## src/rtl/bank_group_scheduler_if.sv

```systemverilog
// Request and datapath-command bundle between the channel decoder and one bank-group scheduler.
interface bank_group_scheduler_if #(
  parameter int BAWIDTH   = 2,
  parameter int ADDRWIDTH = 17,
  parameter int COLWIDTH  = 10
);
  localparam int BANKSPERGROUP = 2 ** BAWIDTH;

  logic                     req_valid;
  logic                     req_ready;
  logic [BAWIDTH-1:0]       req_bank;
  logic [ADDRWIDTH-1:0]     req_row;
  logic [COLWIDTH-1:0]      req_col;
  logic                     req_wr;
  logic                     ref_req;
  logic                     ref_ack;
  logic                     rd_o_wr [BANKSPERGROUP-1:0];
  logic [ADDRWIDTH-1:0]     row     [BANKSPERGROUP-1:0];
  logic [COLWIDTH-1:0]      column  [BANKSPERGROUP-1:0];
  logic                     beat_valid;
  logic [BAWIDTH-1:0]       beat_bank;
  logic                     beat_last;
  logic [BANKSPERGROUP-1:0] open_mask;

  modport slave (
    input  req_valid, req_bank, req_row, req_col, req_wr, ref_req,
    output req_ready, ref_ack, rd_o_wr, row, column,
           beat_valid, beat_bank, beat_last, open_mask
  );

  modport master (
    output req_valid, req_bank, req_row, req_col, req_wr, ref_req,
    input  req_ready, ref_ack, rd_o_wr, row, column,
           beat_valid, beat_bank, beat_last, open_mask
  );
endinterface

```

## src/rtl/bank_group_scheduler.sv

```systemverilog
// Open-page command sequencer for one DDR bank group: precharge/activate phases,
// then BL wrapped column beats to the addressed bank; precharge-all on ref_req.
module bank_group_scheduler #(
  parameter int BAWIDTH   = 2,
  parameter int ADDRWIDTH = 17,
  parameter int COLWIDTH  = 10,
  parameter int BL        = 8,
  parameter int TRP       = 4,
  parameter int TRCD      = 4
) (
  input logic                   clk,
  input logic                   rst,
  bank_group_scheduler_if.slave bus
);
  localparam int BANKS = 2 ** BAWIDTH;
  localparam int MAXTR = (TRP > TRCD) ? TRP : TRCD;
  localparam int MAXPH = (MAXTR > BL) ? MAXTR : BL;
  localparam int CNTW  = $clog2(MAXPH + 1);

  localparam logic [2:0] S_IDLE   = 3'd0;
  localparam logic [2:0] S_PRE    = 3'd1;
  localparam logic [2:0] S_ACT    = 3'd2;
  localparam logic [2:0] S_BURST  = 3'd3;
  localparam logic [2:0] S_PREALL = 3'd4;

  logic [2:0]           r_state;
  logic [CNTW-1:0]      r_cnt;
  logic                 r_ready;
  logic [BAWIDTH-1:0]   r_bank;
  logic [ADDRWIDTH-1:0] r_row_lat;
  logic [COLWIDTH-1:0]  r_col_lat;
  logic                 r_wr;
  logic [BANKS-1:0]     r_open;
  logic [ADDRWIDTH-1:0] r_orow [BANKS];
  logic [COLWIDTH-1:0]  r_colv [BANKS];
  logic                 r_rdwr [BANKS];
  logic                 r_beat_valid;
  logic                 r_beat_last;
  logic                 r_ref_ack;
  logic [BAWIDTH-1:0]   r_beat_bank;

  logic [2:0]           w_state_nxt;
  logic [CNTW-1:0]      w_cnt_nxt;
  logic [BAWIDTH-1:0]   w_bank_nxt;
  logic [ADDRWIDTH-1:0] w_row_nxt;
  logic [COLWIDTH-1:0]  w_col_nxt;
  logic                 w_wr_nxt;
  logic                 w_hit;
  logic                 w_emit;
  logic                 w_last;
  logic [COLWIDTH-1:0]  w_k;
  logic [COLWIDTH-1:0]  w_col_out;
  logic                 w_clr_one;
  logic                 w_set_one;
  logic                 w_clr_all;
  logic                 w_ack;

  // Beats wrap inside the BL-aligned column block; the upper column bits never change.
  function automatic logic [COLWIDTH-1:0] wrap_col(input logic [COLWIDTH-1:0] base,
                                                   input logic [COLWIDTH-1:0] k);
    logic [COLWIDTH-1:0] mask;
    mask     = COLWIDTH'(BL - 1);
    wrap_col = (base & ~mask) | ((base + k) & mask);
  endfunction

  assign w_hit = r_open[bus.req_bank] && (r_orow[bus.req_bank] == bus.req_row);

  // Next-state decode; a beat is registered on the same edge that enters or advances BURST
  always_comb begin
    w_state_nxt = r_state;
    w_cnt_nxt   = r_cnt;
    w_bank_nxt  = r_bank;
    w_row_nxt   = r_row_lat;
    w_col_nxt   = r_col_lat;
    w_wr_nxt    = r_wr;
    w_emit      = 1'b0;
    w_k         = '0;
    w_clr_one   = 1'b0;
    w_set_one   = 1'b0;
    w_clr_all   = 1'b0;
    w_ack       = 1'b0;
    case (r_state)
      S_IDLE: begin
        if (r_ready && bus.ref_req) begin
          w_state_nxt = S_PREALL;
          w_cnt_nxt   = CNTW'(TRP);
          w_clr_all   = 1'b1;
          w_ack       = (TRP == 1) ? 1'b1 : 1'b0;
        end else if (r_ready && bus.req_valid) begin
          w_bank_nxt = bus.req_bank;
          w_row_nxt  = bus.req_row;
          w_col_nxt  = bus.req_col;
          w_wr_nxt   = bus.req_wr;
          if (w_hit) begin
            w_state_nxt = S_BURST;
            w_cnt_nxt   = CNTW'(BL);
            w_emit      = 1'b1;
          end else if (r_open[bus.req_bank]) begin
            w_state_nxt = S_PRE;
            w_cnt_nxt   = CNTW'(TRP);
            w_clr_one   = 1'b1;
          end else begin
            w_state_nxt = S_ACT;
            w_cnt_nxt   = CNTW'(TRCD);
            w_set_one   = 1'b1;
          end
        end else begin
          w_state_nxt = S_IDLE;
        end
      end
      S_PRE: begin
        if (r_cnt == CNTW'(1)) begin
          w_state_nxt = S_ACT;
          w_cnt_nxt   = CNTW'(TRCD);
          w_set_one   = 1'b1;
        end else begin
          w_cnt_nxt = r_cnt - CNTW'(1);
        end
      end
      S_ACT: begin
        if (r_cnt == CNTW'(1)) begin
          w_state_nxt = S_BURST;
          w_cnt_nxt   = CNTW'(BL);
          w_emit      = 1'b1;
        end else begin
          w_cnt_nxt = r_cnt - CNTW'(1);
        end
      end
      S_BURST: begin
        if (r_cnt == CNTW'(1)) begin
          w_state_nxt = S_IDLE;
          w_cnt_nxt   = '0;
        end else begin
          w_cnt_nxt = r_cnt - CNTW'(1);
          w_emit    = 1'b1;
          w_k       = COLWIDTH'(CNTW'(BL) - r_cnt + CNTW'(1));
        end
      end
      S_PREALL: begin
        if (r_cnt == CNTW'(1)) begin
          w_state_nxt = S_IDLE;
          w_cnt_nxt   = '0;
        end else begin
          w_cnt_nxt = r_cnt - CNTW'(1);
          w_ack     = (r_cnt == CNTW'(2)) ? 1'b1 : 1'b0;
        end
      end
      default: begin
        w_state_nxt = S_IDLE;
        w_cnt_nxt   = '0;
      end
    endcase
    w_col_out = wrap_col(w_col_nxt, w_k);
    w_last    = w_emit && (w_k == COLWIDTH'(BL - 1));
  end

  // FSM, request latch, per-bank open state and all registered outputs
  always_ff @(posedge clk) begin
    if (rst) begin
      r_state      <= S_IDLE;
      r_cnt        <= '0;
      r_ready      <= 1'b0;
      r_bank       <= '0;
      r_row_lat    <= '0;
      r_col_lat    <= '0;
      r_wr         <= 1'b0;
      r_open       <= '0;
      r_beat_valid <= 1'b0;
      r_beat_last  <= 1'b0;
      r_ref_ack    <= 1'b0;
      r_beat_bank  <= '0;
      for (int b = 0; b < BANKS; b++) begin
        r_orow[b] <= '0;
        r_colv[b] <= '0;
        r_rdwr[b] <= 1'b0;
      end
    end else begin
      r_state      <= w_state_nxt;
      r_cnt        <= w_cnt_nxt;
      r_ready      <= (w_state_nxt == S_IDLE);
      r_bank       <= w_bank_nxt;
      r_row_lat    <= w_row_nxt;
      r_col_lat    <= w_col_nxt;
      r_wr         <= w_wr_nxt;
      r_beat_valid <= w_emit;
      r_beat_last  <= w_last;
      r_ref_ack    <= w_ack;
      if (w_clr_all) begin
        r_open <= '0;
      end else if (w_clr_one) begin
        r_open[w_bank_nxt] <= 1'b0;
      end else if (w_set_one) begin
        r_open[w_bank_nxt] <= 1'b1;
        r_orow[w_bank_nxt] <= w_row_nxt;
      end
      if (w_emit) begin
        r_beat_bank        <= w_bank_nxt;
        r_colv[w_bank_nxt] <= w_col_out;
      end
      for (int b = 0; b < BANKS; b++) begin
        r_rdwr[b] <= w_emit & w_wr_nxt & (w_bank_nxt == BAWIDTH'(b));
      end
    end
  end

  // req_ready drops combinationally under ref_req so refresh always wins in IDLE
  assign bus.req_ready  = r_ready & ~bus.ref_req;
  assign bus.ref_ack    = r_ref_ack;
  assign bus.beat_valid = r_beat_valid;
  assign bus.beat_bank  = r_beat_bank;
  assign bus.beat_last  = r_beat_last;
  assign bus.open_mask  = r_open;

  for (genvar g = 0; g < BANKS; g++) begin : g_bank
    assign bus.rd_o_wr[g] = r_rdwr[g];
    assign bus.row[g]     = r_orow[g];
    assign bus.column[g]  = r_colv[g];
  end
endmodule

```

## src/flat_wrapper.sv

```systemverilog
// flat-port wrapper written by rule: the top's interface ports become plain ports
module bank_group_scheduler_flat 
#(
  parameter int BAWIDTH   = 2,
  parameter int ADDRWIDTH = 17,
  parameter int COLWIDTH  = 10,
  parameter int BL        = 8,
  parameter int TRP       = 4,
  parameter int TRCD      = 4
)
  (clk, rst, bus_req_valid, bus_req_bank, bus_req_row, bus_req_col, bus_req_wr, bus_ref_req, bus_req_ready, bus_ref_ack, bus_rd_o_wr, bus_row, bus_column, bus_beat_valid, bus_beat_bank, bus_beat_last, bus_open_mask);
  bank_group_scheduler_if #(.BAWIDTH(BAWIDTH), .ADDRWIDTH(ADDRWIDTH), .COLWIDTH(COLWIDTH)) bus_i ();
  input logic clk;
  input logic rst;
  input wire logic [$bits(bus_i.req_valid)-1:0] bus_req_valid;
  input wire logic [$bits(bus_i.req_bank)-1:0] bus_req_bank;
  input wire logic [$bits(bus_i.req_row)-1:0] bus_req_row;
  input wire logic [$bits(bus_i.req_col)-1:0] bus_req_col;
  input wire logic [$bits(bus_i.req_wr)-1:0] bus_req_wr;
  input wire logic [$bits(bus_i.ref_req)-1:0] bus_ref_req;
  output wire logic [$bits(bus_i.req_ready)-1:0] bus_req_ready;
  output wire logic [$bits(bus_i.ref_ack)-1:0] bus_ref_ack;
  output wire logic [$bits(bus_i.rd_o_wr)-1:0] bus_rd_o_wr;
  output wire logic [$bits(bus_i.row)-1:0] bus_row;
  output wire logic [$bits(bus_i.column)-1:0] bus_column;
  output wire logic [$bits(bus_i.beat_valid)-1:0] bus_beat_valid;
  output wire logic [$bits(bus_i.beat_bank)-1:0] bus_beat_bank;
  output wire logic [$bits(bus_i.beat_last)-1:0] bus_beat_last;
  output wire logic [$bits(bus_i.open_mask)-1:0] bus_open_mask;
  assign bus_i.req_valid = bus_req_valid;
  assign bus_i.req_bank = bus_req_bank;
  assign bus_i.req_row = bus_req_row;
  assign bus_i.req_col = bus_req_col;
  assign bus_i.req_wr = bus_req_wr;
  assign bus_i.ref_req = bus_ref_req;
  assign bus_req_ready = bus_i.req_ready;
  assign bus_ref_ack = bus_i.ref_ack;
  assign bus_rd_o_wr = {>>{bus_i.rd_o_wr}};
  assign bus_row = {>>{bus_i.row}};
  assign bus_column = {>>{bus_i.column}};
  assign bus_beat_valid = bus_i.beat_valid;
  assign bus_beat_bank = bus_i.beat_bank;
  assign bus_beat_last = bus_i.beat_last;
  assign bus_open_mask = bus_i.open_mask;
  bank_group_scheduler #(.BAWIDTH(BAWIDTH), .ADDRWIDTH(ADDRWIDTH), .COLWIDTH(COLWIDTH), .BL(BL), .TRP(TRP), .TRCD(TRCD)) u_core (.clk(clk), .rst(rst), .bus(bus_i));
endmodule
```

## config.mk

```make
export PLATFORM = asap7
export DESIGN_NAME = bank_group_scheduler_flat
export DESIGN_NICKNAME = d
export VERILOG_FILES = /design/src/rtl/bank_group_scheduler_if.sv /design/src/rtl/bank_group_scheduler.sv /design/src/flat_wrapper.sv
export SDC_FILE = /design/constraint.sdc
export NUM_CORES = 1
export LEC_CHECK = 0
export BUFFER_PORTS_ARGS = -buffer_cell BUFx2_ASAP7_75t_R
export CAP_MARGIN = 0
export CORE_MARGIN = 2.5
export CORE_UTILIZATION = 50
export CORNER = BC
export CTS_CLUSTER_DIAMETER = 50
export DETAILED_ROUTE_END_ITERATION = 7
export GPL_TIMING_DRIVEN = 0
export HOLD_SLACK_MARGIN = 2.0
export PLACE_DENSITY_LB_ADDON = 0.05
export SETUP_SLACK_MARGIN = 2.0
export SYNTH_ARGS = -nofsm -noshare
export SYNTH_HDL_FRONTEND = slang
export SYNTH_SLANG_ARGS = --single-unit
```

## constraint.sdc

```tcl
# times in ps, capacitances in fF
create_clock -name clk -period 340 [get_ports clk]
set_clock_uncertainty 10 [all_clocks]
set_input_delay 85 -clock clk [delete_from_list [all_inputs] [get_ports clk]]
set_output_delay 85 -clock clk [all_outputs]
set_load 2 [all_outputs]
```

==> reports/results.txt, run 1 <==
Status = completed
Hold Violations, Final = 0
Total area of multi-input combinational cells = 53.9 um^2
Critical path endpoint category = flip-flop
Detailed-router iteration count before antenna repair = 4
Setup-violating endpoint count in the final report = 0
Final critical-path share of the clock period = 96.7%
Post-synth top area cell = DFFHQNx1_ASAP7_75t_R
Number of routed nets with antenna violations = 0
Core region area = 218 um^2
H-tree levels = 4
Power spent charging and discharging nets = 0.559 mW
Congestion Overflow GR = 0
Vias in the first global route = 8044
Share of power burned in the clock network = 37.9%
Final std cells w/o fill = 1200
Slack of the critical path = 11.3 ps
CTS root buf = BUFx4_ASAP7_75t_R
Worst-margin pin slew = 73.3 ps
Setup Crit Path Kind = in -> reg
Clock tree from TritonCTS = done
Worst max-slew margin expressed relative to the limit = 77.1%
Number of fill cells in the layout = 1246
Detailed-placement wirelength estimate = 2530 um
Number of DRC violations after detailed-routing iteration 0 = 160
Number of register bits inferred by synthesis = 159
Switching fraction of total power = 29.9%
Ys async rst share = 0%
Most numerous cell types in the synthesized netlist = 159 x DFFHQNx1_ASAP7_75t_R, 143 x INVx1_ASAP7_75t_R, 84 x OA21x2_ASAP7_75t_R, 69 x BUFx2_ASAP7_75t_R, 67 x NAND2x1_ASAP7_75t_R
CP Data Required Time = 381 ps
Yosys warning count = 1
Length in cells of the worst reg-to-reg path = 11
Tot GR Track Use = 9.71%
Max stage delay cell, worst path = OR5x1_ASAP7_75t_R
Standard-cell rows = 54
Share of cells above drive strength 1 = 44.7%
Worst Hold Class = reg -> reg
Number of cells after detailed placement = 1159
Final period demand of the worst path = 329 ps
Dominant delay contributor by cell family on the critical path = buffers and inverters
Clock slew seen by the registers of the worst setup and hold paths = 13 ps
RSZ-0062 raised after global routing = false
Start point of the critical path = bus_req_bank[1]
Diode insertion count for antenna repair = 0
End of the worst register-to-register path = u_core.r_orow[1][10]
Critical path launch point type = primary input
Gate power share = 19.9%
Reg power frac = 42.2%
Hold buffer count at cts = 0
Cell area after synthesis = 113 um^2
Ports = 156
Delay of the slowest critical-path stage = 39 ps
Final max-slew violation count = 0
Reg2Reg Setup Slack = 12 ps
Cell occurring most often along the worst timing path = BUFx3_ASAP7_75t_R
Crit path arrival time = 370 ps
Crit path max fanout = 10
Largest net degree at the start of global routing = 17
Wire length of the first global-routing pass = 4840 um
Dominant cell by count in the synthesized netlist = DFFHQNx1_ASAP7_75t_R
Primary flip-flop cell chosen by synthesis mapping = DFFHQNx1_ASAP7_75t_R
Peak supply drop = 5870 uV
Levels on crit path = 12
Clock Tree Buf Depth = 2
Cells traversed along the worst timing path = BUFx2 > INVx2 > BUFx3 > AO21x1 > AO32x1 > AO21x1 > OR5x1 > OR4x1 > BUFx3 > OAI21x1 > BUFx3 > AND3x1
Number of violations of the max-capacitance limit = 0
Sequential area share after synthesis = 41.1%
Worst Path Buf+Inv = 5
Initial cell density of the core = 51.8%
Vias after detailed routing = 8999
Vertical die dimension = 20.0 um
Maximum frequency from static timing analysis = 3040 MHz
Average routed wire per standard cell = 2.77 um
Net count after synthesis = 932
Count of input and output buffers = 154
Worst setup path endpoint = u_core.r_rdwr[0]
Chip width = 20.0 um
Mapped Cells = 897
Area occupied by registers = 46.4 um^2
Critical register-to-register path startpoint = u_core.r_state[0]
Gp weighted congestion = 0.601
Ratio of routed vias to standard cells = 7.50
Synth cell types = 37
Cell types occupying the most area after synthesis = DFFHQNx1_ASAP7_75t_R 41%, OA21x2_ASAP7_75t_R 7.6%, AO32x1_ASAP7_75t_R 5.8%, OA211x2_ASAP7_75t_R 5.6%, INVx1_ASAP7_75t_R 5.5%
Worst hold path depth = 1
Pint = 1.31 mW
Yosys top cell area share = 41.1%
DP Worst Slack = -62.3 ps
TritonCTS Sinks = 159
Number of buffers added by the clock tree synthesis step = 17
Final layout net count = 1114
Power Density = 13700 nW/um^2
Setup TNS after final layout = 0 ps
Final total power = 1.87 mW
Leak Pwr = 94.1 nW
Final WL = 3330 um
Growth of design area from synthesis to finish = 20.5%
Die area = 401 um^2
Final routed DRC violation total = 0
Worst-skew pair later-pin latency = 66 ps
Hold slack final = 33.1 ps
Per-instance average area after synthesis = 0.126 um^2
[state kept, by name, indices dropped and copies added (netlist names), 2 cells and up]
| signal | count |
|---|---|
| u_core.r_orow | 68 |
| u_core.r_colv | 40 |
| u_core.r_row_lat | 17 |
| u_core.r_col_lat | 10 |
| u_core.bus.open_mask | 4 |
| u_core.r_cnt | 4 |
| u_core.r_rdwr | 4 |
| u_core.r_state | 3 |
| u_core.bus.beat_bank | 2 |
| u_core.r_bank | 2 |
[power by group through the flow]
| stage | combinational, mW | sequential, mW | clock (mW) |
|---|---|---|---|
| after detailed placement | 0.362 | 0.812 | 0 |
| after CTS | 0.365 | 0.789 | 0.707 |
| after global routing | 0.384 | 0.789 | 0.731 |
| after floorplan | 0.287 | 0.809 | 0 |
| final | 0.371 | 0.788 | 0.708 |
| after global placement | 0.361 | 0.812 | 0 |
[kinds of logic after synthesis]
logic type / synth area share (%)
AND/OR/NAND/NOR: 15.2
AO/OA/AOI/OAI: 29.9
XOR/XNOR: 2.27
flip-flops: 41.1
adder cells (fa/ha/maj): 0.181
buffers and inverters: 11.4
[how the worst min path moves through the flow]
stage	startpoint	end
global placement	u_core.bus.open_mask[0]	u_core.bus.open_mask[0]
finish	u_core.bus.open_mask[0]	u_core.bus.open_mask[0]
global route	bus_req_wr	u_core.r_rdwr[2]
detailed placement	u_core.bus.open_mask[3]	u_core.bus.open_mask[3]
CTS	u_core.bus.open_mask[0]	u_core.bus.open_mask[0]
floorplan	u_core.bus.open_mask[0]	u_core.bus.open_mask[0]
[final cells by class]
class                           instances  area share, %
Buffer                                 85           5.75
Multi-Input combinational cell        509           39.6
Tap cell                              108           2.32
Inverter                              144           4.70
Timing Repair Buffer                  163           8.82
Clock buffer                           20           3.06
Sequential cell                       159           34.1
Clock inverter                         12           1.62
[metal layers]
| metal | GRT usage [%] | routed length (um) | vias to the layer above |
|---|---|---|---|
| M4 | 4.52 | 432 | 103 |
| M1 | - | - | 3415 |
| M7 | 0 | 0 | - |
| M2 | 21.2 | 1210 | 4865 |
| M5 | 2.80 | 132 | 0 |
| M6 | 0 | 0 | 0 |
| M3 | 18.8 | 1560 | 616 |
[metrics by stage]
step	area (um^2)	util, %
2_1_floorplan	114	-
3_3_place_gp	129	59.0
3_5_place_dp	129	59.0
4_1_cts	135	62.0
5_1_grt	136	62.4
6_report	136	62.4
[cells in the final DEF, fill, tap and decap left out, types with 3 or more instances in the layout]
| master | Yosys | routed |
|---|---|---|
| INVx6_ASAP7_75t_R | 0 | 4 |
| NAND2x1_ASAP7_75t_R | 67 | 64 |
| AOI221x1_ASAP7_75t_R | 4 | 4 |
| AOI21x1_ASAP7_75t_R | 5 | 5 |
| BUFx12f_ASAP7_75t_R | 0 | 7 |
| AND4x1_ASAP7_75t_R | 9 | 9 |
| BUFx10_ASAP7_75t_R | 0 | 16 |
| CKINVDCx5p33_ASAP7_75t_R | 0 | 3 |
| INVx1_ASAP7_75t_R | 143 | 141 |
| DFFHQNx1_ASAP7_75t_R | 159 | 159 |
| BUFx2_ASAP7_75t_R | 69 | 219 |
| OA21x2_ASAP7_75t_R | 84 | 84 |
| AND2x2_ASAP7_75t_R | 38 | 37 |
| NOR2x1_ASAP7_75t_R | 23 | 22 |
| NAND2x2_ASAP7_75t_R | 0 | 3 |
| OR3x1_ASAP7_75t_R | 10 | 10 |
| OR2x2_ASAP7_75t_R | 5 | 5 |
| OA211x2_ASAP7_75t_R | 54 | 54 |
| XOR2x2_ASAP7_75t_R | 7 | 7 |
| BUFx3_ASAP7_75t_R | 13 | 20 |
| AO21x1_ASAP7_75t_R | 50 | 50 |
| XNOR2x2_ASAP7_75t_R | 9 | 9 |
| OAI22x1_ASAP7_75t_R | 4 | 4 |
| AND3x1_ASAP7_75t_R | 16 | 16 |
| OAI21x1_ASAP7_75t_R | 38 | 38 |
| OR4x1_ASAP7_75t_R | 13 | 13 |
| INVx5_ASAP7_75t_R | 0 | 3 |
| AO32x1_ASAP7_75t_R | 56 | 56 |
[what timing repair did]
action | CTS | global route
endpoints found under the setup margin | 4 | 51
pin swaps | 1 | 5
cloned | 0 | 1
setup buffers | 2 | 6
resized for setup | 1 | 4
Note: power is estimated with default switching activity, not from simulation.
==> run 2, diff against run 1 <==
==> constraint.sdc (replaced) <==
# times in ps, capacitances in fF
create_clock -name clk -period 270 [get_ports clk]
set_clock_uncertainty 10 [all_clocks]
set_input_delay 67.5 -clock clk [delete_from_list [all_inputs] [get_ports clk]]
set_output_delay 67.5 -clock clk [all_outputs]
set_load 2 [all_outputs]
==> run 2 against run 1 <==
The flow now finishes with violations (negative setup slack). Critical endpoint is now u_core.r_colv[1][0]. Register-to-register slack worse by 36 ps. Highest routed layer unchanged. Die area unchanged. Via count up 6.2%. Non-clock buffer count up 63. Global-route usage up 0.38 points. Count of clock-buffer cells in the layout down 2. Final area up 8.6%. Hold slack worse by 15 ps. Critical path depth unchanged. Cell count up 5.6%.
==> reports/results.txt, run 2 (same netlist as run 1, synthesis figures left out) <==
Worst-margin pin slew = 53.6 ps
Worst hold path depth = 2
Power Density = 16600 nW/um^2
Cell occurring most often along the worst timing path = BUFx6f_ASAP7_75t_R
Delay of the slowest critical-path stage = 39 ps
Worst Hold Class = in -> reg
Number of flip-flops under the largest register name = 68
Core region area = 218 um^2
Vias in the first global route = 8151
Final critical-path share of the clock period = 109%
Final WL = 3590 um
Worst max-slew margin expressed relative to the limit = 83.3%
Final period demand of the worst path = 295 ps
Diode insertion count for antenna repair = 0
Slack of the critical path = -24.5 ps
Hold slack final = 18.0 ps
Final routed DRC violation total = 0
Most used cells in the layout excluding fill and tap cells = 192 x BUFx2_ASAP7_75t_R, 159 x DFFHQNx1_ASAP7_75t_R, 140 x INVx1_ASAP7_75t_R
Crit path arrival time = 344 ps
Setup Crit Path Kind = reg -> reg
Max stage delay cell, worst path = OR5x1_ASAP7_75t_R
Number of buffers added by the clock tree synthesis step = 17
Clock tree from TritonCTS = done
Final layout net count = 1181
Tot GR Track Use = 10.1%
Status = finished with violations
Number of DRC violations after detailed-routing iteration 0 = 240
Share of cells above drive strength 1 = 49.1%
Reg2Reg Setup Slack = -25 ps
Number of routed nets with antenna violations = 0
Global routing M2 resource utilization = 20.7%
RSZ-0062 raised after global routing = true
Hold Path End = u_core.r_rdwr[2]
Growth of design area from synthesis to finish = 30.9%
Ratio of routed vias to standard cells = 7.54
CTS root buf = BUFx4_ASAP7_75t_R
Length in cells of the worst reg-to-reg path = 12
Failing checks = negative setup slack
Vias after detailed routing = 9554
Biggest registers after layout = u_core.r_orow: 68 flops, u_core.r_colv: 40 flops, u_core.r_row_lat: 17 flops
Final max-slew violation count = 0
Largest net degree at the start of global routing = 19
Initial cell density of the core = 51.8%
Worst Path Buf+Inv = 6
Final core area utilization = 67.7%
CP Data Required Time = 320 ps
Clock Tree Buf Depth = 2
End of the worst register-to-register path = u_core.r_colv[1][0]
Hold Violations, Final = 0
Wire length of the first global-routing pass = 4990 um
M4 Track Usage GR = 5.08%
Vertical die dimension = 20.0 um
Setup-violating endpoint count in the final report = 101
Chip width = 20.0 um
Hold path start = bus_req_wr
Critical path launch point type = flip-flop
Congestion Overflow GR = 0
Worst-skew pair later-pin latency = 64 ps
Peak supply drop = 5800 uV
Number of fill cells in the layout = 1155
Final non-filler cell area = 148 um^2
Standard-cell rows = 54
Maximum frequency from static timing analysis = 3400 MHz
Leak Pwr = 110 nW
Critical path endpoint category = flip-flop
Register with the most flip-flops = u_core.r_orow
Ports = 156
Critical register-to-register path startpoint = u_core.r_state[0]
Detailed-placement wirelength estimate = 2530 um
Global-route layer with the greatest usage = M2
Count of input and output buffers = 154
Leading cell type in the layout, fill and taps excluded = BUFx2_ASAP7_75t_R
TritonCTS Sinks = 159
Placed cell areas = 130 um^2
H-tree levels = 4
Global routing usage on M3 = 20.5%
Start point of the critical path = u_core.r_state[0]
Clock slew seen by the registers of the worst setup and hold paths = 14 ps
Dominant delay contributor by cell family on the critical path = buffers and inverters
Gp weighted congestion = 0.601
Die area = 401 um^2
Crit path max fanout = 6
Detailed-router iteration count before antenna repair = 4
Average routed wire per standard cell = 2.84 um
Cells traversed along the worst timing path = BUFx3 > NAND2x2 > OR5x1 > BUFx6f > BUFx3 > BUFx6f > OA21x2 > BUFx6f > BUFx6f > OR3x1 > OA211x2 > AO32x1
Number of violations of the max-capacitance limit = 0
run 2: cell count changes in the layout (fill, tap and decap cells not counted), moves of 4 or more:
cell                 change
NAND2x2_ASAP7_75t_R      +8
BUFx4f_ASAP7_75t_R       +4
BUFx6f_ASAP7_75t_R      +46
NAND2x1_ASAP7_75t_R      -7
BUFx3_ASAP7_75t_R       +35
AND2x4_ASAP7_75t_R       +5
BUFx2_ASAP7_75t_R       -27
BUFx12f_ASAP7_75t_R      +4
AND2x2_ASAP7_75t_R       -5
INVx6_ASAP7_75t_R        -4
run 2: stage by stage:
stage / std cells / power, mW / worst slack, ps / setup TNS [ps]
2_1_floorplan: 897 / 1.39 / -52.2 / -2323
4_1_cts: 1236 / 2.41 / -22.1 / -669
3_3_place_gp: 1159 / 1.49 / -115 / -8942
5_1_grt: 1267 / 2.50 / -32.3 / -1787
3_5_place_dp: 1159 / 1.49 / -116 / -8982
6_report: 1267 / 2.45 / -24.5 / -1221
run 2: routing by layer:
metal | share of wire (%) | routed length, um
M7 | 0 | 0
M6 | 0 | 0
M5 | 3.7 | 133
M4 | 13 | 463
M3 | 49 | 1750
M2 | 35 | 1250
run 2: cell type report:
cell class / instances / area (um^2) / area share (%)
clock buffers: 18 / 3.81 / 2.58
inverters: 144 / 6.44 / 4.36
clock inverters: 14 / 3.18 / 2.15
multi-input cells: 513 / 55.5 / 37.6
flip-flops and latches: 159 / 46.4 / 31.4
plain buffers: 81 / 9.81 / 6.64
repair buffers: 230 / 19.4 / 13.2
well taps: 108 / 3.15 / 2.13
run 2: what timing repair did:
| action | 4_1_cts | 5_1_grt |
|---|---|---|
| cloned | 13 | 7 |
| endpoints found under the hold margin | 0 | 0 |
| setup buffers | 34 | 27 |
| endpoints found under the setup margin | 122 | 116 |
| pin swaps | 43 | 46 |
| hold buffers | 0 | 0 |
| gates resized for setup | 61 | 57 |
run 2: where the power goes:
part | switching (mW) | internal (mW) | total (mW)
Sequential | 0.0317 | 0.959 | 0.991
Combinational | 0.277 | 0.278 | 0.555
Clock | 0.453 | 0.455 | 0.908
run 2: worst max path at each step:
stage	to	cells after the start
2_1_floorplan	u_core.r_colv[1][1]	12
3_3_place_gp	u_core.r_colv[1][9]	12
5_1_grt	u_core.r_colv[1][1]	14
6_report	u_core.r_colv[1][0]	12
3_5_place_dp	u_core.r_colv[1][9]	12
4_1_cts	u_core.r_colv[1][1]	14
==> run 3, diff against run 2 <==
--- a/config.mk
+++ b/config.mk
@@ -5,9 +5,9 @@
 export SDC_FILE = /design/constraint.sdc
 export NUM_CORES = 1
 export LEC_CHECK = 0
-export BUFFER_PORTS_ARGS = -buffer_cell BUFx2_ASAP7_75t_R
+export BUFFER_PORTS_ARGS = -buffer_cell BUFx4_ASAP7_75t_R
 export CAP_MARGIN = 0
-export CORE_MARGIN = 2.5
+export CORE_MARGIN = 1
 export CORE_UTILIZATION = 50
 export CORNER = BC
 export CTS_CLUSTER_DIAMETER = 50
==> run 3 against run 2 <==
The run still ends with negative setup slack unresolved. Register-to-register slack got worse by 5 ps. Core utilization rose by 0.34 points. Sequential cell count did not move. Sequential power barely moved. Combinational power rose by 5.2%. Wire length fell by 10%. First-iteration DRC count fell by 48%. Die area fell by 28%. Critical path type unchanged. Largest cell class unchanged. Highest routed layer unchanged.
==> reports/results.txt, run 3 (same netlist as run 1, synthesis figures left out) <==
Diode insertion count for antenna repair = 0
Register with the most flip-flops = u_core.r_orow
Final period demand of the worst path = 299 ps
Detailed-placement wirelength estimate = 2290 um
Clock Tree Buf Depth = 2
Initial cell density of the core = 50.8%
Leading cell type in the layout, fill and taps excluded = DFFHQNx1_ASAP7_75t_R
Length of routed M4 wiring = 358 um
Chip width = 17.0 um
CTS root buf = BUFx4_ASAP7_75t_R
Critical register-to-register path startpoint = u_core.r_state[0]
Critical path launch point type = flip-flop
Gp weighted congestion = 0.604
Most used cells in the layout excluding fill and tap cells = 159 x DFFHQNx1_ASAP7_75t_R, 154 x BUFx4_ASAP7_75t_R, 138 x INVx1_ASAP7_75t_R
Final max-slew violation count = 0
Final critical-path share of the clock period = 111%
Number of flip-flops under the largest register name = 68
Slack of the critical path = -29.1 ps
Ports = 156
Power Density = 15900 nW/um^2
TritonCTS Sinks = 159
Tot GR Track Use = 13.0%
Average routed wire per standard cell = 2.54 um
Vertical die dimension = 17.0 um
Detailed-router iteration count before antenna repair = 4
Number of fill cells in the layout = 1202
Number of routed nets with antenna violations = 0
Setup-violating endpoint count in the final report = 111
Hold Violations, Final = 0
Hold buffer count at cts = 0
Standard-cell rows = 55
Worst-skew pair later-pin latency = 68 ps
Clock slew seen by the registers of the worst setup and hold paths = 14 ps
Die area = 290 um^2
Share of cells above drive strength 1 = 49.2%
Vias after detailed routing = 9473
Largest net degree at the start of global routing = 17
Final routed DRC violation total = 0
CP Data Required Time = 317 ps
Crit path max fanout = 5
Worst Hold Class = in -> reg
Growth of design area from synthesis to finish = 34.0%
Leak Pwr = 115 nW
H-tree levels = 4
Worst max-slew margin expressed relative to the limit = 83.3%
Worst hold path depth = 2
Vias in the first global route = 8227
Number of cells after detailed placement = 1161
End of the worst register-to-register path = u_core.r_colv[2][1]
Number of DRC violations after detailed-routing iteration 0 = 126
RSZ-0062 raised after global routing = true
Final layout net count = 1183
Clock tree from TritonCTS = done
Final std cells w/o fill = 1270
Final core area utilization = 68.1%
Number of violations of the max-capacitance limit = 0
Failing checks = negative setup slack
Number of buffers added by the clock tree synthesis step = 17
Ratio of routed vias to standard cells = 7.46
Biggest registers after layout = u_core.r_orow: 68 flops, u_core.r_colv: 40 flops, u_core.r_row_lat: 17 flops
Worst-margin pin slew = 53.5 ps
M3 wire length = 1600 um
Hold slack final = 17.8 ps
Maximum frequency from static timing analysis = 3340 MHz
Wire length of the first global-routing pass = 4570 um
Reg2Reg Setup Slack = -29 ps
Peak supply drop = 4920 uV
Status = finished with violations
Final WL = 3220 um
Setup Crit Path Kind = reg -> reg
M2 Wirelength = 1160 um
Critical path endpoint category = flip-flop
Crit path arrival time = 346 ps
Core region area = 222 um^2
Length in cells of the worst reg-to-reg path = 11
Hold Path End = u_core.r_rdwr[2]
Count of input and output buffers = 154
Hold path start = bus_req_wr
Congestion Overflow GR = 0
[run 3: worst max-delay path by stage]
stage | startpoint | end | slack (ps) | cells after the start
6_report | u_core.r_state[0] | u_core.r_colv[2][1] | -29 | 11
4_1_cts | u_core.r_state[0] | u_core.r_colv[2][1] | -25 | 11
3_3_place_gp | bus_req_bank[1] | u_core.r_colv[3][9] | -111 | 12
5_1_grt | u_core.r_state[0] | u_core.r_colv[1][1] | -36 | 14
2_1_floorplan | bus_req_valid | u_core.r_colv[1][1] | -52 | 12
3_5_place_dp | bus_req_bank[1] | u_core.r_rdwr[1] | -110 | 12
[run 3: worst max-delay path: stages, from the launching register on]
cell and delay [ps]:
DFFHQNx1_ASAP7_75t_R 37, BUFx3_ASAP7_75t_R 16, NAND2x2_ASAP7_75t_R 8, OR5x1_ASAP7_75t_R 42, BUFx3_ASAP7_75t_R 18, OR3x1_ASAP7_75t_R 20, OR3x1_ASAP7_75t_R 21, OR4x1_ASAP7_75t_R 26
OR4x1_ASAP7_75t_R 33, BUFx6f_ASAP7_75t_R 19, OA211x2_ASAP7_75t_R 28, AOI21x1_ASAP7_75t_R 10
[run 3: per-layer routing]
metal / vias up / track usage [%] / part of all wire (%)
M5: 0 / 3.23 / 3.0
M7: - / 0 / 0
M6: 0 / 0 / 0
M3: 666 / 26.7 / 50
M1: 3562 / - / -
M4: 116 / 3.15 / 11
M2: 5129 / 30.2 / 36
[run 3: power by group]
| part | switching (mW) | internal, mW |
|---|---|---|
| clock network | 0.419 | 0.404 |
| logic | 0.276 | 0.308 |
| registers | 0.0327 | 0.959 |
[run 3: cell type report]
cell class | instances | area (um^2) | area share (%)
clock buffers | 18 | 3.48 | 2.30
inverters | 144 | 6.47 | 4.28
repair buffers | 231 | 23.8 | 15.7
clock inverters | 13 | 2.33 | 1.54
multi-input cells | 514 | 55.6 | 36.8
flip-flops and latches | 159 | 46.4 | 30.7
plain buffers | 81 | 9.93 | 6.57
well taps | 110 | 3.21 | 2.12
[run 3: what timing repair did]
action | 4_1_cts | 5_1_grt
gates cloned | 10 | 8
pin swaps | 38 | 43
setup buffers | 37 | 27
setup endpoints to repair | 120 | 117
resized for setup | 50 | 57
[run 3: stage by stage]
| stage | TNS [ps] | cell area, um^2 | setup WS, ps | power, mW |
|---|---|---|---|---|
| 6_report | -1964 | 151 | -29.1 | 2.40 |
| 5_1_grt | -2484 | 151 | -36.2 | 2.44 |
| 4_1_cts | -663 | 146 | -24.5 | 2.34 |
| 3_5_place_dp | -8467 | 135 | -110 | 1.51 |
| 3_3_place_gp | -8522 | 135 | -111 | 1.51 |
| 2_1_floorplan | -2323 | 116 | -52.2 | 1.39 |
